$ cat config.mk
export PLATFORM = asap7
export DESIGN_NAME = code_rom_loader
export DESIGN_NICKNAME = d
export VERILOG_FILES = /design/src/rtl/code_rom_pkg.sv /design/src/rtl/code_rom_wdog.sv /design/src/rtl/code_rom_loader.sv
export SDC_FILE = /design/constraint.sdc
export NUM_CORES = 1
export LEC_CHECK = 0
export ABC_AREA = 1
export BUFFER_PORTS_ARGS = -buffer_cell BUFx2_ASAP7_75t_R
export CELL_PAD_IN_SITES_DETAIL_PLACEMENT = 2
export CELL_PAD_IN_SITES_GLOBAL_PLACEMENT = 2
export CORE_AREA = 0.8 0.8 15.9 16.1
export CORNER = BC
export DETAILED_ROUTE_END_ITERATION = 12
export DIE_AREA = 0 0 16.7 16.9
export PLACE_DENSITY = 0.87
export SYNTH_ARGS = -nofsm -noshare
export SYNTH_HDL_FRONTEND = slang
export SYNTH_HIERARCHICAL = 1
export SYNTH_MINIMUM_KEEP_SIZE = 0
export SYNTH_SLANG_ARGS = --single-unit
$ cat constraint.sdc
# times in ps, capacitances in fF
create_clock -name clk -period 320 [get_ports clk]
set_clock_uncertainty 20 [all_clocks]
set_input_delay 64 -clock clk [delete_from_list [all_inputs] [get_ports clk]]
set_output_delay 64 -clock clk [all_outputs]
set_load 5 [all_outputs]
$ cat src/rtl/code_rom_pkg.sv
// Shared types and constants for the debug-harness code ROM loader.
// Holds the loader state encoding, the error codes reported to the host
// and the default frame start marker.
package code_rom_pkg;

    typedef enum logic [2:0] {
        IDLE,
        LEN_LO,
        LEN_HI,
        DATA,
        CSUM,
        DONE,
        ERROR
    } loader_state_t;

    localparam logic [1:0] ERR_NONE    = 2'b00;
    localparam logic [1:0] ERR_LEN     = 2'b01;
    localparam logic [1:0] ERR_CSUM    = 2'b10;
    localparam logic [1:0] ERR_TIMEOUT = 2'b11;

    localparam logic [7:0] DEFAULT_SYNC_BYTE = 8'hA5;

endpackage

$ cat src/rtl/code_rom_wdog.sv
// Inter-byte watchdog: counts idle cycles while run is high, saturating at the limit.
// Latency: expired asserts the cycle the count register equals TIMEOUT_CYCLES.
// Backpressure: none; clear has priority over counting.
// Ports: clk, reset_code_rom_n (async low), run, clear -> expired.
module code_rom_wdog #(
    parameter int TIMEOUT_CYCLES = 65535
) (
    input  logic clk,
    input  logic reset_code_rom_n,
    input  logic run,
    input  logic clear,
    output logic expired
);

    localparam int CW = $clog2(TIMEOUT_CYCLES + 1);
    localparam logic [CW-1:0] LIMIT = CW'(TIMEOUT_CYCLES);

    logic [CW-1:0] count;

    always_ff @(posedge clk or negedge reset_code_rom_n) begin
        if (!reset_code_rom_n) begin
            count <= '0;
        end else if (clear) begin
            count <= '0;
        end else if (run && (count != LIMIT)) begin
            count <= count + 1'b1;
        end
    end

    assign expired = (count == LIMIT);

endmodule

$ cat src/rtl/code_rom_loader.sv
// Framed byte-stream writer for the debug harness code ROM (SYNC, LEN_LO, LEN_HI, payload, CSUM).
// Latency: a payload byte accepted at edge N is strobed to the ROM during cycle N+1.
// Backpressure: s_ready drops for the strobe cycle after each payload byte and in DONE/ERROR.
// Ports: clk, reset_code_rom_n, s_valid/s_data/s_ready host link; rom_prog_mode/rom_addr/rom_data
//        ROM write port; dut_rst_n, load_busy, load_done, load_error, err_code status.
module code_rom_loader
    import code_rom_pkg::*;
#(
    parameter int         ROM_DEPTH      = 4096,
    parameter logic [7:0] SYNC_BYTE      = DEFAULT_SYNC_BYTE,
    parameter int         TIMEOUT_CYCLES = 65535
) (
    input  logic        clk,
    input  logic        reset_code_rom_n,
    input  logic        s_valid,
    input  logic [7:0]  s_data,
    output logic        s_ready,
    output logic        rom_prog_mode,
    output logic [11:0] rom_addr,
    output logic [7:0]  rom_data,
    output logic        dut_rst_n,
    output logic        load_busy,
    output logic        load_done,
    output logic        load_error,
    output logic [1:0]  err_code
);

    localparam logic [12:0] DEPTH13 = 13'(ROM_DEPTH);

    loader_state_t state;
    logic [7:0]    len_lo;
    logic [11:0]   len;
    logic [11:0]   idx;
    logic [7:0]    sum;
    logic [1:0]    err_pend;

    logic        xfer;
    logic        in_frame;
    logic        expired;
    logic [11:0] len_rx;
    logic        len_bad;
    logic [7:0]  csum_total;
    logic        last_byte;

    assign xfer       = s_valid && s_ready;
    assign in_frame   = (state == LEN_LO) || (state == LEN_HI) || (state == DATA) || (state == CSUM);
    assign len_rx     = {s_data[3:0], len_lo};
    assign len_bad    = (s_data[7:4] != 4'h0) || (len_rx == 12'd0) || ({1'b0, len_rx} > DEPTH13);
    assign csum_total = sum + s_data;
    assign last_byte  = (idx == (len - 12'd1));

    code_rom_wdog #(
        .TIMEOUT_CYCLES (TIMEOUT_CYCLES)
    ) u_wdog (
        .clk              (clk),
        .reset_code_rom_n (reset_code_rom_n),
        .run              (in_frame),
        .clear            (xfer || !in_frame),
        .expired          (expired)
    );

    always_ff @(posedge clk or negedge reset_code_rom_n) begin
        if (!reset_code_rom_n) begin
            state         <= IDLE;
            s_ready       <= 1'b0;
            rom_prog_mode <= 1'b0;
            rom_addr      <= '0;
            rom_data      <= '0;
            dut_rst_n     <= 1'b1;
            load_busy     <= 1'b0;
            load_done     <= 1'b0;
            load_error    <= 1'b0;
            err_code      <= ERR_NONE;
            err_pend      <= ERR_NONE;
            len_lo        <= '0;
            len           <= '0;
            idx           <= '0;
            sum           <= '0;
        end else begin
            rom_prog_mode <= 1'b0;
            load_done     <= 1'b0;
            case (state)
                IDLE: begin
                    s_ready <= 1'b1;
                    if (xfer && (s_data == SYNC_BYTE)) begin
                        load_error <= 1'b0;
                        err_code   <= ERR_NONE;
                        load_busy  <= 1'b1;
                        dut_rst_n  <= 1'b0;
                        state      <= LEN_LO;
                    end
                end
                LEN_LO: begin
                    if (xfer) begin
                        len_lo <= s_data;
                        state  <= LEN_HI;
                    end else if (expired) begin
                        err_pend <= ERR_TIMEOUT;
                        s_ready  <= 1'b0;
                        state    <= ERROR;
                    end
                end
                LEN_HI: begin
                    if (xfer) begin
                        if (len_bad) begin
                            err_pend <= ERR_LEN;
                            s_ready  <= 1'b0;
                            state    <= ERROR;
                        end else begin
                            len   <= len_rx;
                            idx   <= '0;
                            sum   <= '0;
                            state <= DATA;
                        end
                    end else if (expired) begin
                        err_pend <= ERR_TIMEOUT;
                        s_ready  <= 1'b0;
                        state    <= ERROR;
                    end
                end
                DATA: begin
                    if (xfer) begin
                        // Drop ready for the strobe cycle so strobes can never be back to back.
                        s_ready       <= 1'b0;
                        rom_prog_mode <= 1'b1;
                        rom_addr      <= idx;
                        rom_data      <= s_data;
                        idx           <= idx + 12'd1;
                        sum           <= csum_total;
                        if (last_byte) begin
                            state <= CSUM;
                        end
                    end else begin
                        s_ready <= 1'b1;
                        if (expired) begin
                            err_pend <= ERR_TIMEOUT;
                            s_ready  <= 1'b0;
                            state    <= ERROR;
                        end
                    end
                end
                CSUM: begin
                    if (xfer) begin
                        s_ready <= 1'b0;
                        if (csum_total == 8'h00) begin
                            state <= DONE;
                        end else begin
                            err_pend <= ERR_CSUM;
                            state    <= ERROR;
                        end
                    end else begin
                        s_ready <= 1'b1;
                        if (expired) begin
                            err_pend <= ERR_TIMEOUT;
                            s_ready  <= 1'b0;
                            state    <= ERROR;
                        end
                    end
                end
                DONE: begin
                    load_done <= 1'b1;
                    load_busy <= 1'b0;
                    dut_rst_n <= 1'b1;
                    s_ready   <= 1'b1;
                    state     <= IDLE;
                end
                ERROR: begin
                    load_error <= 1'b1;
                    err_code   <= err_pend;
                    load_busy  <= 1'b0;
                    dut_rst_n  <= 1'b1;
                    s_ready    <= 1'b1;
                    state      <= IDLE;
                end
                default: begin
                    s_ready <= 1'b0;
                    state   <= IDLE;
                end
            endcase
        end
    end

endmodule

$ cat asap7_excerpts/config.mk
# From asap7/config.mk (excerpt)
# The design's config.mk overrides what is set with ?=.
export DONT_USE_CELLS          = *x1p*_ASAP7* *xp*_ASAP7*
export DONT_USE_CELLS          += SDF* ICG*
export PLACE_DENSITY ?= 0.60
export MIN_ROUTING_LAYER       ?= M2
export MIN_CLK_ROUTING_LAYER   ?= M4
export MAX_ROUTING_LAYER       ?= M7
$ cat asap7_excerpts/tech.lef
# From asap7/lef/asap7_tech_1x_201209.lef (excerpt)
LAYER M2
  TYPE ROUTING ;
  DIRECTION HORIZONTAL ;
  WIDTH 0.018 ;
  PITCH 0.045 0.036 ;
END M2
LAYER M3
  TYPE ROUTING ;
  DIRECTION VERTICAL ;
  PITCH 0.036 ;
  WIDTH 0.018 ;
END M3
LAYER M4
  TYPE ROUTING ;
  DIRECTION HORIZONTAL ;
  PITCH 0.048 ;
  WIDTH 0.024 ;
END M4
LAYER M5
  TYPE ROUTING ;
  DIRECTION VERTICAL ;
  PITCH 0.048 ;
  WIDTH 0.024 ;
END M5
LAYER M6
  TYPE ROUTING ;
  DIRECTION HORIZONTAL ;
  PITCH 0.064 ;
  WIDTH 0.032 ;
END M6
LAYER M7
  TYPE ROUTING ;
  DIRECTION VERTICAL ;
  PITCH 0.064 ;
  WIDTH 0.032 ;
  TYPE ROUTING ;
  DIRECTION VERTICAL ;
END M7
# From asap7/lef/asap7sc7p5t_28_R_1x_220121a.lef (excerpt)
SITE asap7sc7p5t
  CLASS CORE ;
  SIZE 0.054 BY 0.270 ;
END asap7sc7p5t
$ cat asap7_excerpts/setRC.tcl
# From asap7/setRC.tcl (excerpt)
# Resistance in kohm and capacitance in fF, per um of wire. Final timing uses extracted values instead.
set_layer_rc -layer M2 -resistance 4.62311E-02 -capacitance 1.84542E-01
set_layer_rc -layer M3 -resistance 3.63251E-02 -capacitance 1.53955E-01
set_layer_rc -layer M4 -resistance 2.03083E-02 -capacitance 1.89434E-01
set_layer_rc -layer M5 -resistance 1.93005E-02 -capacitance 1.71593E-01
set_layer_rc -layer M6 -resistance 1.18619E-02 -capacitance 1.76146E-01
set_layer_rc -layer M7 -resistance 1.25311E-02 -capacitance 1.47030E-01
set_wire_rc -signal -resistance 3.23151E-02 -capacitance 1.73323E-01
set_wire_rc -clock -resistance 5.13971E-02 -capacitance 1.44549E-01
$ cat asap7_excerpts/cells.lib
/* Excerpt of the cell library that the flow read, with its values unchanged. It holds, for a
   selection of cell families, the type with the most total area after synthesis (run 1). Some cells
   of the worst setup path after synthesis (run 1) are included. Delay tables are given for some
   arcs of that path, cut to the rows and columns near its slews and loads. Further tables are
   examples, with their first few index points only. All files have the units and conditions of the
   first. Other cells, attributes and tables are omitted. */
/* asap7/lib/NLDM/asap7sc7p5t_AO_RVT_FF_nldm_211120.lib.gz */
library (asap7sc7p5t_AO_RVT_FF_nldm_211120) {
  delay_model : table_lookup;
  capacitive_load_unit (1,ff);
  leakage_power_unit : "1pW";
  time_unit : "1ps";
  voltage_unit : "1V";
  nom_temperature : 0;
  nom_voltage : 0.77;
  operating_conditions (PVT_0P77V_0C) {
    process : 1;
    temperature : 0;
    voltage : 0.77;
  }
  cell (AO21x1_ASAP7_75t_R) {
    area : 0.08748;
    leakage_power () {
      value : 82.0151;
    }
    pin (Y) {
      direction : output;
      function : "(A1 * A2) + (B)";
    }
    pin (A1) {
      direction : input;
      capacitance : 0.620008;
    }
    pin (A2) {
      direction : input;
      capacitance : 0.634173;
    }
    pin (B) {
      direction : input;
      capacitance : 0.634463;
    }
  }
}
/* asap7/lib/NLDM/asap7sc7p5t_INVBUF_RVT_FF_nldm_220122.lib.gz */
library (asap7sc7p5t_INVBUF_RVT_FF_nldm_211120) {
  lu_table_template (delay_template_7x7_x1) {
    variable_1 : input_net_transition;
    variable_2 : total_output_net_capacitance;
  }
  cell (BUFx4f_ASAP7_75t_R) {
    area : 0.11664;
    pin (Y) {
      direction : output;
      function : "A";
      timing () {
        related_pin : "A";
        timing_sense : positive_unate;
        timing_type : combinational;
        cell_fall (delay_template_7x7_x1) {
          index_1 ("5, 10, 20");
          index_2 ("2.88, 5.76, 11.52");
          values ( \
            "12.8191, 15.0062, 18.7808", \
            "14.5053, 16.6978, 20.4654", \
            "17.5658, 19.7144, 23.497" \
          );
        }
      }
    }
    pin (A) {
      direction : input;
      capacitance : 1.08995;
    }
  }
  cell (INVx2_ASAP7_75t_R) {
    area : 0.05832;
    pin (Y) {
      direction : output;
      function : "!A";
      timing () {
        related_pin : "A";
        timing_sense : negative_unate;
        timing_type : combinational;
        cell_rise (delay_template_7x7_x1) {
          index_1 ("5, 10, 20");
          index_2 ("1.44, 2.88");
          values ( \
            "4.89116, 6.83512", \
            "6.27745, 8.52927", \
            "8.25895, 11.2629" \
          );
        }
      }
    }
    pin (A) {
      direction : input;
      capacitance : 1.32045;
    }
  }
}
/* asap7/lib/NLDM/asap7sc7p5t_OA_RVT_FF_nldm_211120.lib.gz */
library (asap7sc7p5t_OA_RVT_FF_nldm_211120) {
  lu_table_template (delay_template_7x7_x1) {
    variable_1 : input_net_transition;
    variable_2 : total_output_net_capacitance;
  }
  cell (OAI21x1_ASAP7_75t_R) {
    area : 0.11664;
    pin (Y) {
      direction : output;
      function : "(!A1 * !A2) + (!B)";
      timing () {
        related_pin : "A2";
        timing_sense : negative_unate;
        timing_type : combinational;
        cell_fall (delay_template_7x7_x1) {
          index_1 ("20, 40");
          index_2 ("1.44, 2.88");
          values ( \
            "10.1542, 13.3661", \
            "12.3779, 16.1787" \
          );
        }
      }
    }
    pin (A1) {
      direction : input;
      capacitance : 1.23921;
    }
    pin (A2) {
      direction : input;
      capacitance : 1.07892;
    }
    pin (B) {
      direction : input;
      capacitance : 1.37889;
    }
  }
}
/* asap7/lib/NLDM/asap7sc7p5t_SIMPLE_RVT_FF_nldm_211120.lib.gz */
library (asap7sc7p5t_SIMPLE_RVT_FF_nldm_250407) {
  lu_table_template (delay_template_7x7) {
    variable_1 : input_net_transition;
    variable_2 : total_output_net_capacitance;
  }
  cell (NAND2x1_ASAP7_75t_R) {
    area : 0.08748;
    cell_leakage_power : 73.0228;
    leakage_power () {
      value : 73.0228;
    }
    pin (Y) {
      direction : output;
      function : "(!A) + (!B)";
      timing () {
        related_pin : "A";
        timing_sense : negative_unate;
        timing_type : combinational;
        cell_rise (delay_template_7x7) {
          index_1 ("10, 20, 40, 80");
          index_2 ("1.44, 2.88");
          values ( \
            "11.4082, 15.3268", \
            "14.6909, 18.764", \
            "19.5726, 24.8797", \
            "26.6672, 33.6571" \
          );
        }
      }
    }
    pin (A) {
      direction : input;
      capacitance : 1.07898;
    }
    pin (B) {
      direction : input;
      capacitance : 1.08055;
    }
  }
  cell (NOR2x1_ASAP7_75t_R) {
    area : 0.08748;
    cell_leakage_power : 45.8729;
    leakage_power () {
      value : 45.8729;
    }
    pin (Y) {
      direction : output;
      function : "(!A * !B)";
      timing () {
        related_pin : "A";
        timing_sense : negative_unate;
        timing_type : combinational;
        cell_fall (delay_template_7x7) {
          index_1 ("5, 10, 20");
          index_2 ("0.72, 1.44, 2.88");
          values ( \
            "6.96654, 8.75091, 12.1944", \
            "8.47459, 10.2766, 13.7406", \
            "10.7685, 13.0528, 16.8839" \
          );
        }
      }
    }
    pin (A) {
      direction : input;
      capacitance : 1.08944;
    }
    pin (B) {
      direction : input;
      capacitance : 1.10419;
    }
  }
  cell (XOR2x2_ASAP7_75t_R) {
    area : 0.16038;
    pin (Y) {
      direction : output;
      function : "(A * !B) + (!A * B)";
      timing () {
        related_pin : "A";
        timing_sense : non_unate;
        timing_type : combinational;
        cell_rise (delay_template_7x7) {
          index_1 ("10, 20, 40");
          index_2 ("1.44, 2.88");
          values ( \
            "24.9618, 27.5928", \
            "27.5547, 30.1879", \
            "31.3886, 34.001" \
          );
        }
      }
    }
    pin (A) {
      direction : input;
      capacitance : 0.995826;
    }
    pin (B) {
      direction : input;
      capacitance : 1.08174;
    }
  }
}
/* asap7/lib/NLDM/asap7sc7p5t_SEQ_RVT_FF_nldm_220123.lib */
library (asap7sc7p5t_SEQ_RVT_FF_nldm_220123) {
  power_lut_template (passive_power_template_7x1) {
    variable_1 : input_transition_time;
  }
  cell (DFFASRHQNx1_ASAP7_75t_R) {
    area : 0.37908;
    leakage_power () {
      value : 190.671;
    }
    pin (QN) {
      direction : output;
      function : "IQN";
    }
    pin (CLK) {
      direction : input;
      capacitance : 0.503152;
      internal_power () {
        when : "(!D * !RESETN * !SETN * !QN)";
        rise_power (passive_power_template_7x1) {
          index_1 ("5, 10");
          values ( \
            "0.3345, 0.32966" \
          );
        }
      }
    }
    pin (D) {
      direction : input;
      capacitance : 0.623429;
    }
    pin (RESETN) {
      direction : input;
      capacitance : 0.802909;
    }
    pin (SETN) {
      direction : input;
      capacitance : 1.16446;
    }
    ff (IQN,IQNN) {
      clear : "!SETN";
      clocked_on : "CLK";
      next_state : "!D";
      preset : "!RESETN";
    }
  }
}
Word-level counts from Yosys, hierarchy flattened:

Cells that the tools add are included.

* $add $sub $neg: 4
* equality and inequality tests: 19
* muxes and demuxes: 44
* bitwise gates (word level): 1
* reductions and logical operators: 31

Operators with widths (count)
* 12-bit two-way mux: 3
* 16-bit two-way mux: 2
* 3-bit two-way mux: 8
* 8-bit two-way mux: 3
* 12-bit one-hot mux with 2 select lines: 1
* 16-bit by 1-bit adder with 16-bit output (second input constant): 1
* 16-bit == test (second input constant): 1
* 2-bit two-way mux: 8
* 16-bit != test (second input constant): 1
* 8-bit one-hot mux with 2 select lines: 1
* 3-bit one-hot mux with 5 select lines: 1
* 12-bit by 1-bit adder with 12-bit output (second input constant): 1
* 12-bit == test: 1
* 12-bit zero test: 1
* 2-bit != test (second input constant): 6
* 2-bit AND reduction: 6
* 12-bit by 1-bit subtractor with 12-bit output (second input constant): 1
* 1-bit two-way mux: 11
* 3-bit == test (second input constant): 3
* 3-bit != test (second input constant): 3
* 8-bit adder: 1
* 8-bit == test (second input constant): 1
* 8-bit zero test: 1
* 4-bit AND reduction: 2
* other kinds (17): 31

* bits in registers: 89
* input port bits: 11
* logic and storage cells: 115

Depth between registers and ports, before layout:

Gate-level depths: netlist (run 1).

* depth in word-level cells: 7
* depth in mapped cells: 14
* depth with buffers taken out: 13

By module:

Netlist (run 1), hierarchy kept.

Modules (own cells, without submodules)
* code_rom_loader: times used 1, cells an instance 548, area each 72.433 µm², seq. area each 27.673 µm²
* code_rom_wdog: times used 1, cells an instance 131, area each 17.423 µm², seq. area each 6.065 µm²

Least setup slack after synthesis (run 1):

OpenSTA, ideal clock, no wires.

* path kind: input to register
* start: in s_data[0]
* end: reg state[1]
* arrival: 251.0 ps
* required time: 285.0 ps
* setup slack: 34.0 ps
* stages: 13
* buffers on the path: 1
* path through: BUFx4f INVx2 NOR2x2 FAx1 INVx1 NAND2x1 OAI21x1 XOR2x2 NOR2x1 NAND2x2 NOR2x1 OA21x2 NAND2x2

* cells in the longest elaborated chain, start to end: 5
* elaborated cells between the ends (all ways): 9
* those cells by class: add/sub (1); eq/ne (2); mux (3); reduce/logical (3)

RTL lines
* start, declared: line code_rom_loader.sv:16 `input logic [7:0] s_data,`
* 8-bit adder: line code_rom_loader.sv:49 `assign csum_total = sum + s_data;`
* 8-bit zero test: line code_rom_loader.sv:145 `if (csum_total == 8'h00) begin`
* 2-bit two-way mux: line code_rom_loader.sv:145
* 3-bit two-way mux: line code_rom_loader.sv:143 `if (xfer) begin`
* 3-bit one-hot mux with 5 select lines: line code_rom_loader.sv:82 `case (state)`
* end signal, assigned: line code_rom_loader.sv:90 `state <= LEN_LO;`
* end signal, assigned: line code_rom_loader.sv:146 `state <= DONE;`
* end signal, assigned: line code_rom_loader.sv:149 `state <= ERROR;`
* end, declared: line code_rom_loader.sv:30 `loader_state_t state;`

Several ways; a longest one is shown, not always the timed one.
A chain may end at the register's enable or synchronous reset.

Final worst setup path (run 1):

* start: reg state[1]
* end: reg err_pend[0]

* cells in the longest elaborated chain, start to end: 4
* elaborated cells between the ends (all ways): 11
* those cells by class: eq/ne (7); mux (1); reduce/logical (3)

RTL lines
* start signal, assigned: line code_rom_loader.sv:64 `state <= IDLE;`
* start signal, assigned: line code_rom_loader.sv:90
* start signal, assigned: line code_rom_loader.sv:96 `state <= LEN_HI;`
* 3-bit by 1-bit == test with 1-bit output or 3-bit by 2-bit == test with 1-bit output (tied branches): line code_rom_loader.sv:82
* 2-bit OR reduction (no line)
* 2-bit != test (no line) or 3-bit nonzero test (tied branches)
* 4-bit AND reduction (no line)
* end signal, assigned: line code_rom_loader.sv:74 `err_pend <= ERR_NONE;`
* end signal, assigned: line code_rom_loader.sv:98 `err_pend <= ERR_TIMEOUT;`
* end signal, assigned: line code_rom_loader.sv:106 `err_pend <= ERR_LEN;`
* end, declared: line code_rom_loader.sv:35 `logic [1:0] err_pend;`

Several ways; a longest one is shown, not always the timed one.

The excerpt's cells in the synthesized netlist (run 1):

Cells by type
* DFFASRHQNx1: count 89, total area 33.738 µm²
* NOR2x1: count 95, total area 8.311 µm²
* NAND2x1: count 70, total area 6.124 µm²
* AO21x1: count 57, total area 4.986 µm²
* OAI21x1: count 35, total area 4.082 µm²
* XOR2x2: count 24, total area 3.849 µm²
* INVx2: count 9, total area 0.525 µm²
* BUFx4f: count 2, total area 0.233 µm²
* other types (30): count 298, total area 28.008 µm²
* total: count 679, total area 89.857 µm²

Slew, load and delay along the worst setup path after synthesis (run 1):

OpenSTA, ideal clock, no wires.

* path kind: input to register
* arrival at the input port: 64.0 ps

Arcs
* BUFx4f: pins A to Y, transitions fall to fall, input transition 0.0 ps, fanout 8, load capacitance 6.81 fF, arc delay 14.0 ps
* INVx2: pins A to Y, transitions fall to rise, input transition 11.8 ps, fanout 1, load capacitance 2.23 fF, arc delay 7.9 ps
* NOR2x2: pins B to Y, transitions rise to fall, input transition 9.6 ps, fanout 2, load capacitance 2.74 fF, arc delay 8.9 ps
* FAx1: pins CI to CON, transitions fall to rise, input transition 16.7 ps, fanout 2, load capacitance 1.74 fF, arc delay 22.4 ps
* INVx1: pins A to Y, transitions rise to fall, input transition 36.1 ps, fanout 3, load capacitance 2.71 fF, arc delay 17.2 ps
* NAND2x1: pins A to Y, transitions fall to rise, input transition 21.4 ps, fanout 2, load capacitance 2.42 fF, arc delay 17.9 ps
* OAI21x1: pins A2 to Y, transitions rise to fall, input transition 22.0 ps, fanout 2, load capacitance 1.99 fF, arc delay 11.6 ps
* XOR2x2: pins A to Y, transitions fall to rise, input transition 15.7 ps, fanout 2, load capacitance 1.50 fF, arc delay 26.5 ps
* NOR2x1: pins A to Y, transitions rise to fall, input transition 9.5 ps, fanout 1, load capacitance 2.04 fF, arc delay 11.6 ps
* NAND2x2: pins A to Y, transitions fall to rise, input transition 14.8 ps, fanout 2, load capacitance 4.00 fF, arc delay 14.5 ps
* NOR2x1: pins B to Y, transitions rise to fall, input transition 18.4 ps, fanout 1, load capacitance 0.62 fF, arc delay 8.2 ps
* OA21x2: pins A1 to Y, transitions fall to fall, input transition 10.1 ps, fanout 1, load capacitance 2.22 fF, arc delay 19.4 ps
* NAND2x2: pins B to Y, transitions fall to rise, input transition 10.2 ps, fanout 1, load capacitance 0.62 fF, arc delay 6.8 ps

* arrival: 251.0 ps
* required time: 285.0 ps
* setup slack: 34.0 ps

==> impl_metrics.tcl, run 1 <==
set metrics [dict create \
    tightest_slew_ps 149.4 \
    grt_max_degree 39 \
    io_buffers 38 \
    synth_area_per_cell_um2 0.1323 \
    viasPerCell 6.470 \
    htree_levels 3 \
    rows 56 \
    path_clk_slew_ps 23 \
    die_y_um 16.90 \
    synthTopCellsByCount "INVx1 (103), NOR2x1 (95), DFFASRHQNx1 (89), NAND2x1 (70), AO21x1 (57)" \
    p_comb_frac 0.567 \
    drt-initial-drc-count 96 \
    grt.overflow.total 0 \
    cts_tree "built" \
    clock_latency_ps 51 \
    num_antenna_cells 0 \
    rsz0062_at_grt "no" \
    critPathLaunch "state[1]" \
    syn_inst 679 \
    dr_wl_m4_um 82 \
    worstSetupPathType "reg -> reg" \
    ys_ff_latch 89 \
    synth_warnings 33 \
    num_vias 5978 \
    synth_top_area_cell "DFFASRHQNx1" \
    vdd_drop_max_mv 4.882 \
    crit_fanout 24 \
    switching_share 0.4874 \
    async_reset_ff_frac 1.000 \
    placed_cell_area_um2 98.79 \
    seqPwrFrac 0.304 \
    cts_setup_buffers 0 \
    power_switching_mw 1.043 \
    slowest_delay_ps 67 \
    syn_to_final_growth_pct 12.79 \
    whs_ps 11.26 \
    fin_tns_setup_ps 0 \
    timing.fmax_mhz 3596 \
    start_util 0.3945 \
    clockPowerShare 0.128 \
    ys_seq_area_frac 0.3755 \
    antenna_left 0 \
    synth_area_leaders "DFFASRHQNx1 (38%), NOR2x1 (9.2%), NAND2x1 (6.8%)" \
    status "completed" \
    mappedNetlistArea_um2 89.86 \
    finalSetupViolCount 0 \
    root_buffer "BUFx4" \
    synthFlopType "DFFASRHQNx1" \
    cts_buffers 9 \
    drc 0 \
    relSlewSlack 0.5332 \
    drt_first_pass_iters 4 \
    r2r-start "state[1]" \
    maxSlewViolCount 0 \
    grt_pass1_vias 5976 \
    wl_m3_um 991 \
    setup_ws_ps 41.95 \
    leakagePower_nw 50.93 \
    drive_gt1_frac 0.1933 \
    hold_class "in -> async" \
    fin_area_um2 101.3 \
    drv_cap 0 \
    worst_setup_path_start_kind "flop" \
    avgRoutedWirePerCell_um 1.996 \
    hold_viol_final 0 \
    crit_family "simple AND/OR/NAND/NOR gates" \
    cts-resized-gates 0 \
    end_kind "flop" \
    fin_crit_sh 0.8689 \
    required_ps 338 \
    io_pins 39 \
    wirelength_um 1844 \
    cts_sinks 89 \
    fin_util 0.4449 \
    finalCriticalPeriod_ps 278.1 \
    internal-power_mw 1.097 \
    grt_usage 0.08304 \
    post-place-ws_ps 23.68 \
    cp.arrival_ps 296 \
    m2Wirelength_um 739 \
    clock_path_buffers 2 \
    dieWidth_um 16.70 \
    synth_most_common_cell "INVx1" \
    dp_hpwl_um 1439 \
    cp_cell_sequence "INVx3 -> AND3x2 -> AND2x4 -> INVx4 -> OAI21x1 -> INVx3 -> AND2x4 -> INVx2 -> OAI21x1 -> NAND2x2" \
    routabilityCongestion 0.5401 \
    slowest_stage "DFFASRHQNx1" \
    dp.cells 908 \
    synth_top_area_frac 0.3755 \
    core_um2 227.8 \
    design.die.area_um2 282.2 \
    p_per_area_nw_per_um2 21110 \
    stdcell_count 924 \
    total_power_mw 2.140 \
    path_buf_inv 4 \
    ctsHoldBuffers 0 \
    grt_pass1_wl_um 2992 \
    synthDistinctLibCells 38 \
    final_nets 819 \
]
-- power by group through the flow --
stage	logic, mW	clock network (mW)	registers, mW
after floorplan	1.07	0	0.645
after global placement	1.20	0	0.661
after detailed placement	1.22	0	0.664
after CTS	1.22	0.278	0.653
after global routing	1.27	0.291	0.662
final	1.21	0.275	0.651
-- per-layer routing --
metal	vias up	share of wire	GRT usage
M1	2291	-	-
M2	3468	0.40	0.1806
M3	180	0.54	0.1872
M4	39	0.044	0.01634
M5	0	0.016	0.01652
M6	0	0	0
M7	-	0	0
-- final cells by class --
type | count | area [um2]
fill | 1463 | 126.5
multi-input combinational | 451 | 48.52
sequential | 89 | 33.74
inverter | 116 | 5.351
timing repair buffer | 51 | 4.024
tie | 89 | 3.893
tap | 112 | 3.266
clock inverter | 7 | 1.633
clock buffer | 9 | 0.9185
-- worst reg2reg max path: stages (launching register included) --
cell and delay, ps:
DFFASRHQNx1 67, INVx3 14, AND3x2 24, AND2x4 25, INVx4 26, OAI21x1 21, INVx3 17, AND2x4 24
INVx2 9, OAI21x1 10, NAND2x2 10
-- registers in the layout, indices dropped and copies added (netlist names) --
register,flops
s_ready,1
load_done,1
state,3
err_code,2
load_error,1
rom_prog_mode,1
rom_data,8
err_pend,2
rom_addr,12
u_wdog/count,16
load_busy,1
len_lo,8
sum,8
idx,12
len,12
dut_rst_n,1
-- path summary, 6_finish.rpt --
| check | to | slack [ps] | cells after the start |
|---|---|---|---|
| setup reg to reg | err_pend[0] | 42 | 10 |
| hold reg to reg | err_code[1] | 18 | 1 |
| setup / recovery | err_pend[0] | 42 | 10 |
| min in group clk | len_lo[7] | 12 | 2 |
| max in group asynchronous | idx[11] | 187 | 2 |
| hold / removal | err_code[0] | 11 | 1 |
-- placed cells by master, fill, tap and decap left out, drive strengths merged --
cell type and n:
OA21 8, XNOR2 10, FA 1, TIEHI 89, AND3 36, NOR2 103
OAI21 35, DFFASRHQN 89, BUF 60, AO22 5, NAND3 19, AO32 2
NOR3 7, OR4 3, CKINVDC 4, AND4 5, AND2 17, XOR2 28
AOI21 30, AOI211 2, OA22 1, OAI22 3, AO21 57, NAND2 79
INV 119
-- kinds of logic (layout without fill, tap and decap cells) --
logic type / count (synthesis) / after routing / synth area share
AO/OA/AOI/OAI: 143 / 143 / 0.1692
XOR/XNOR: 38 / 38 / 0.06896
other: 2 / 89 / 0.0009736
AND/OR/NAND/NOR: 269 / 269 / 0.2995
buffers and inverters: 137 / 183 / 0.08356
adder cells (fa/ha/maj): 1 / 1 / 0.002272
flip-flops: 89 / 89 / 0.3755
(Power assumes the default switching activity.)
==> inputs of run 2 (changes only) <==
clock period = 310 ps   (was 320 ps; I/O delays follow)
==> run 2 against run 1 <==
Setup slack lost 5.9 ps. Maximum frequency grew 1.5%. Via count shrank 0.57%. Largest cell class unchanged. Highest routed layer unchanged. Final cell count grew 0.11%. Sequential cell count is the same. First-iteration DRC count grew 35%. Global-route usage is essentially flat. Critical path depth grew 1. Register-to-register slack lost 6 ps. Combinational power is essentially flat. Routed wire length grew 0.27%.
==> impl_metrics.tcl, run 2 (synthesis results as in run 1) <==
set metrics [dict create \
    vdd_drop_max_mv 4.463 \
    final_common_cell "INVx1" \
    core_um2 227.8 \
    status "completed" \
    r2r-start "sum[0]" \
    drt_first_pass_iters 4 \
    num_vias 5944 \
    design.die.area_um2 282.2 \
    fin_tns_setup_ps 0 \
    hold_class "in -> reg" \
    syn_to_final_growth_pct 13.13 \
    cts_sinks 89 \
    tightest_slew_ps 128.9 \
    wirelength_um 1849 \
    clock_latency_ps 52 \
    worstSetupPathType "reg -> reg" \
    cts_tree "built" \
    cts_buffers 9 \
    final_nets 820 \
    drt-initial-drc-count 130 \
    leakagePower_nw 51.06 \
    hold_start "s_data[7]" \
    rsz0062_at_grt "no" \
    critPathLaunch "sum[0]" \
    internal-power_mw 1.133 \
    use_m2 0.1865 \
    root_buffer "BUFx4" \
    busiest_layer "M2" \
    grt_usage 0.08304 \
    regMostFlops "u_wdog/count" \
    required_ps 327 \
    use_m4 0.01440 \
    avgRoutedWirePerCell_um 1.999 \
    fin_crit_sh 0.8838 \
    io_buffers 38 \
    dieWidth_um 16.70 \
    antenna_left 0 \
    grt_pass1_wl_um 3002 \
    finalSetupViolCount 0 \
    drive_gt1_frac 0.1943 \
    p_comb_frac 0.562 \
    cts_setup_buffers 0 \
    die_y_um 16.90 \
    worst_setup_path_start_kind "flop" \
    clockPowerShare 0.133 \
    grt_max_degree 33 \
    clock_path_buffers 2 \
    dp_hpwl_um 1416 \
    largest_reg_flops 16 \
    hold_viol_final 0 \
    start_util 0.3945 \
    finalCriticalPeriod_ps 274.0 \
    path_clk_slew_ps 27 \
    cts-resized-gates 0 \
    power_switching_mw 1.079 \
    seqPwrFrac 0.306 \
    switching_share 0.4878 \
    final_cell_mix "INVx1 (103), NOR2x1 (95), DFFASRHQNx1 (89), TIEHIx1 (89), NAND2x1 (70)" \
    end_kind "flop" \
    relSlewSlack 0.5972 \
    routabilityCongestion 0.5427 \
    crit_fanout 3 \
    p_per_area_nw_per_um2 21760 \
    viasPerCell 6.426 \
    htree_levels 3 \
    m3_usage 0.1825 \
    num_antenna_cells 0 \
    n_fill_cell 1489 \
    total_power_mw 2.212 \
    drc 0 \
    grt.overflow.total 0 \
    drv_cap 0 \
    io_pins 39 \
    maxSlewViolCount 0 \
    grt_pass1_vias 5963 \
    rows 56 \
    timing.fmax_mhz 3650 \
    cp.arrival_ps 291 \
]
run 2: worst paths after layout:
path                            cells past startpoint  slack (ps)     endpoint
worst min-delay path                                2          11    len_lo[7]
min in group asynchronous                           2          12   load_error
worst min register to register                      1          18  err_code[1]
worst max register to register                     11          36     state[1]
max in group asynchronous                           3         180      idx[11]
worst max-delay path                               11          36     state[1]
run 2: cell type report:
type	count	area (um2)	share of cell area
timing repair buffer	52	4.097	0.04030
multi-input combinational	451	48.52	0.4773
clock buffer	9	0.9185	0.009036
clock inverter	7	1.866	0.01836
tap	112	3.266	0.03213
tie	89	3.893	0.03830
sequential	89	33.74	0.3319
inverter	116	5.351	0.05264
run 2: metrics by stage:
step	cell area, um2	util	hold slack, ps	cells	setup slack (ps)
after floorplan	93.66	-	16.21	766	26.03
after global placement	98.79	0.4337	18.09	908	19.32
after detailed placement	98.79	0.4337	18.00	908	17.38
after CTS	101.6	0.4459	6.047	924	36.23
after global routing	101.7	0.4462	8.672	925	23.99
final	101.7	0.4462	10.71	925	36.03
run 2: worst max-delay path: stages (launching register included):
cell	delay, ps
DFFASRHQNx1	57
NOR2x2	17
FAx1	24
INVx1	19
NAND2x1	19
OAI21x1	12
XOR2x2	27
NOR2x1	12
NAND2x2	15
NOR2x1	9
OA21x2	19
NAND2x2	7
run 2: power by group through the flow:
stage                     registers (mW)  clock network (mW)  logic, mW
final                              0.676               0.294       1.24
after global routing               0.687               0.310       1.30
after CTS                          0.677               0.297       1.25
after detailed placement           0.689                   0       1.25
after global placement             0.685                   0       1.24
after floorplan                    0.666                   0       1.10
run 2: timing repair:
item,CTS,global route
hold buffers,0,1
setup endpoints to repair,0,0
hold endpoints to repair,0,2
run 2: layer usage:
| layer | part of all wire | wire length [um] |
|---|---|---|
| M6 | 0 | 0 |
| M5 | 0.018 | 33 |
| M7 | 0 | 0 |
| M3 | 0.53 | 974 |
| M4 | 0.051 | 95 |
| M2 | 0.40 | 745 |
==> inputs of run 3 (changes only) <==
CTS_CLUSTER_DIAMETER = 5   (was unset)
clock period = 330 ps   (was 310 ps; I/O delays follow)
==> run 3 against run 2 <==
Clock-buffer cell count stayed put. Largest cell class unchanged. Hold slack improved by 3.7 ps. Utilization shrank 0.22 points. Critical path type unchanged. Largest power group unchanged.
==> impl_metrics.tcl, run 3 (synthesis results as in run 1) <==
set metrics [dict create \
    status "completed" \
    grt_max_degree 90 \
    fin_area_um2 101.1 \
    crit_fanout 9 \
    required_ps 347 \
    rr_worst_depth 9 \
    post-place-ws_ps 34.48 \
    finalCriticalPeriod_ps 288.4 \
    seqPwrFrac 0.307 \
    internal-power_mw 1.057 \
    drv_cap 0 \
    n_fill_cell 1488 \
    drt_first_pass_iters 3 \
    relSlewSlack 0.5230 \
    grt.overflow.total 0 \
    cts-resized-gates 0 \
    path_clk_slew_ps 24 \
    ctsHoldBuffers 0 \
    p_per_area_nw_per_um2 20410 \
    largest_reg_flops 16 \
    design.die.area_um2 282.2 \
    grt_pass1_vias 5883 \
    setup_ws_ps 41.60 \
    worstSetupPathType "reg -> reg" \
    switching_share 0.4881 \
    dp_hpwl_um 1380 \
    grt_usage 0.08236 \
    grt_pass1_wl_um 2974 \
    num_antenna_cells 0 \
    cp.arrival_ps 306 \
    cts_tree "built" \
    routabilityCongestion 0.5545 \
    clockPowerShare 0.130 \
    cts_setup_buffers 0 \
    finalSetupViolCount 0 \
    viasPerCell 6.550 \
    die_y_um 16.90 \
    vdd_drop_max_mv 4.543 \
    drive_gt1_frac 0.1914 \
    antenna_left 0 \
    clock_path_buffers 2 \
    p_comb_frac 0.563 \
    hold_depth 2 \
    hold_class "in -> reg" \
    placed_cell_area_um2 98.56 \
    regMostFlops "u_wdog/count" \
    end_kind "flop" \
    syn_to_final_growth_pct 12.56 \
    htree_levels 3 \
    io_pins 39 \
    final_common_cell "INVx1" \
    core_um2 227.8 \
    start_util 0.3945 \
    timing.fmax_mhz 3467 \
    cts_buffers 9 \
    maxSlewViolCount 0 \
    power_switching_mw 1.008 \
    fin_util 0.4440 \
    num_vias 6039 \
    dieWidth_um 16.70 \
    fin_tns_setup_ps 0 \
    drc 0 \
    clock_latency_ps 51 \
    rows 56 \
    tightest_slew_ps 152.6 \
    io_buffers 38 \
    leakagePower_nw 50.72 \
    hold_viol_final 0 \
    rsz0062_at_grt "no" \
    fin_crit_sh 0.8740 \
    final_cell_mix "INVx1 (103), NOR2x1 (95), DFFASRHQNx1 (89), TIEHIx1 (89), NAND2x1 (70)" \
    worst_setup_path_start_kind "flop" \
    cts_sinks 89 \
    avgRoutedWirePerCell_um 2.014 \
    drt-initial-drc-count 100 \
    root_buffer "BUFx4" \
    wirelength_um 1857 \
    final_nets 817 \
]
==> run 3: cell count changes in the layout (fill, tap and decap cells not counted) <==
cell / change
BUFx2: -1
BUFx3: -1
BUFx6f: -1
CKINVDCx6p67: +1
CKINVDCx8: -2
INVx4: +1
==> run 3: metrics by stage <==
step / hold WS [ps] / total power [mW] / std cells
floorplan: 16.34 / 1.659 / 766
global placement: 18.31 / 1.799 / 906
detailed placement: 17.88 / 1.812 / 906
CTS: 12.41 / 2.078 / 922
global route: 11.77 / 2.147 / 922
finish: 14.38 / 2.064 / 922
==> run 3: critical path: stages (launching register included) <==
cell	delay, ps
DFFASRHQNx1	60
INVx1	25
AND3x1	28
NOR2x1	13
INVx1	16
INVx1	14
AOI21x1	39
BUFx3	34
OAI21x1	12
AOI21x1	9
==> run 3: power by group through the flow <==
stage | sequential (mW) | combinational, mW | clock [mW]
3_5_place_dp | 0.647 | 1.17 | 0
4_1_cts | 0.635 | 1.17 | 0.272
3_3_place_gp | 0.644 | 1.15 | 0
6_report | 0.634 | 1.16 | 0.268
2_1_floorplan | 0.626 | 1.03 | 0
5_1_grt | 0.644 | 1.22 | 0.284
==> run 3: cell type report <==
class / count / area, um2 / share of cell area
Inverter: 116 / 5.351 / 0.05290
Sequential cell: 89 / 33.74 / 0.3336
Timing Repair Buffer: 49 / 3.791 / 0.03748
Clock inverter: 7 / 1.662 / 0.01643
Multi-Input combinational cell: 451 / 48.52 / 0.4797
Tap cell: 112 / 3.266 / 0.03229
Tie cell: 89 / 3.893 / 0.03849
Clock buffer: 9 / 0.9185 / 0.009082
==> run 3: per-layer routing <==
metal	global-route usage	up-vias	routed length, um
M7	0	-	0
M6	0	0	0
M5	0.01637	0	30
M4	0.01564	39	87
M3	0.1814	196	988
M2	0.1845	3519	751
M1	-	2285	-
==> run 3: worst paths after layout <==
| kind | from | endpoint | slack [ps] |
|---|---|---|---|
| min in group asynchronous | reset_code_rom_n | sum[5] | 15 |
| max | state[2] | u_wdog/count[14] | 42 |
| min reg2reg | err_pend[0] | err_code[0] | 17 |
| max in group asynchronous | reset_code_rom_n | dut_rst_n | 215 |
| min | s_data[7] | len_lo[7] | 14 |
| max reg2reg | state[2] | u_wdog/count[14] | 42 |
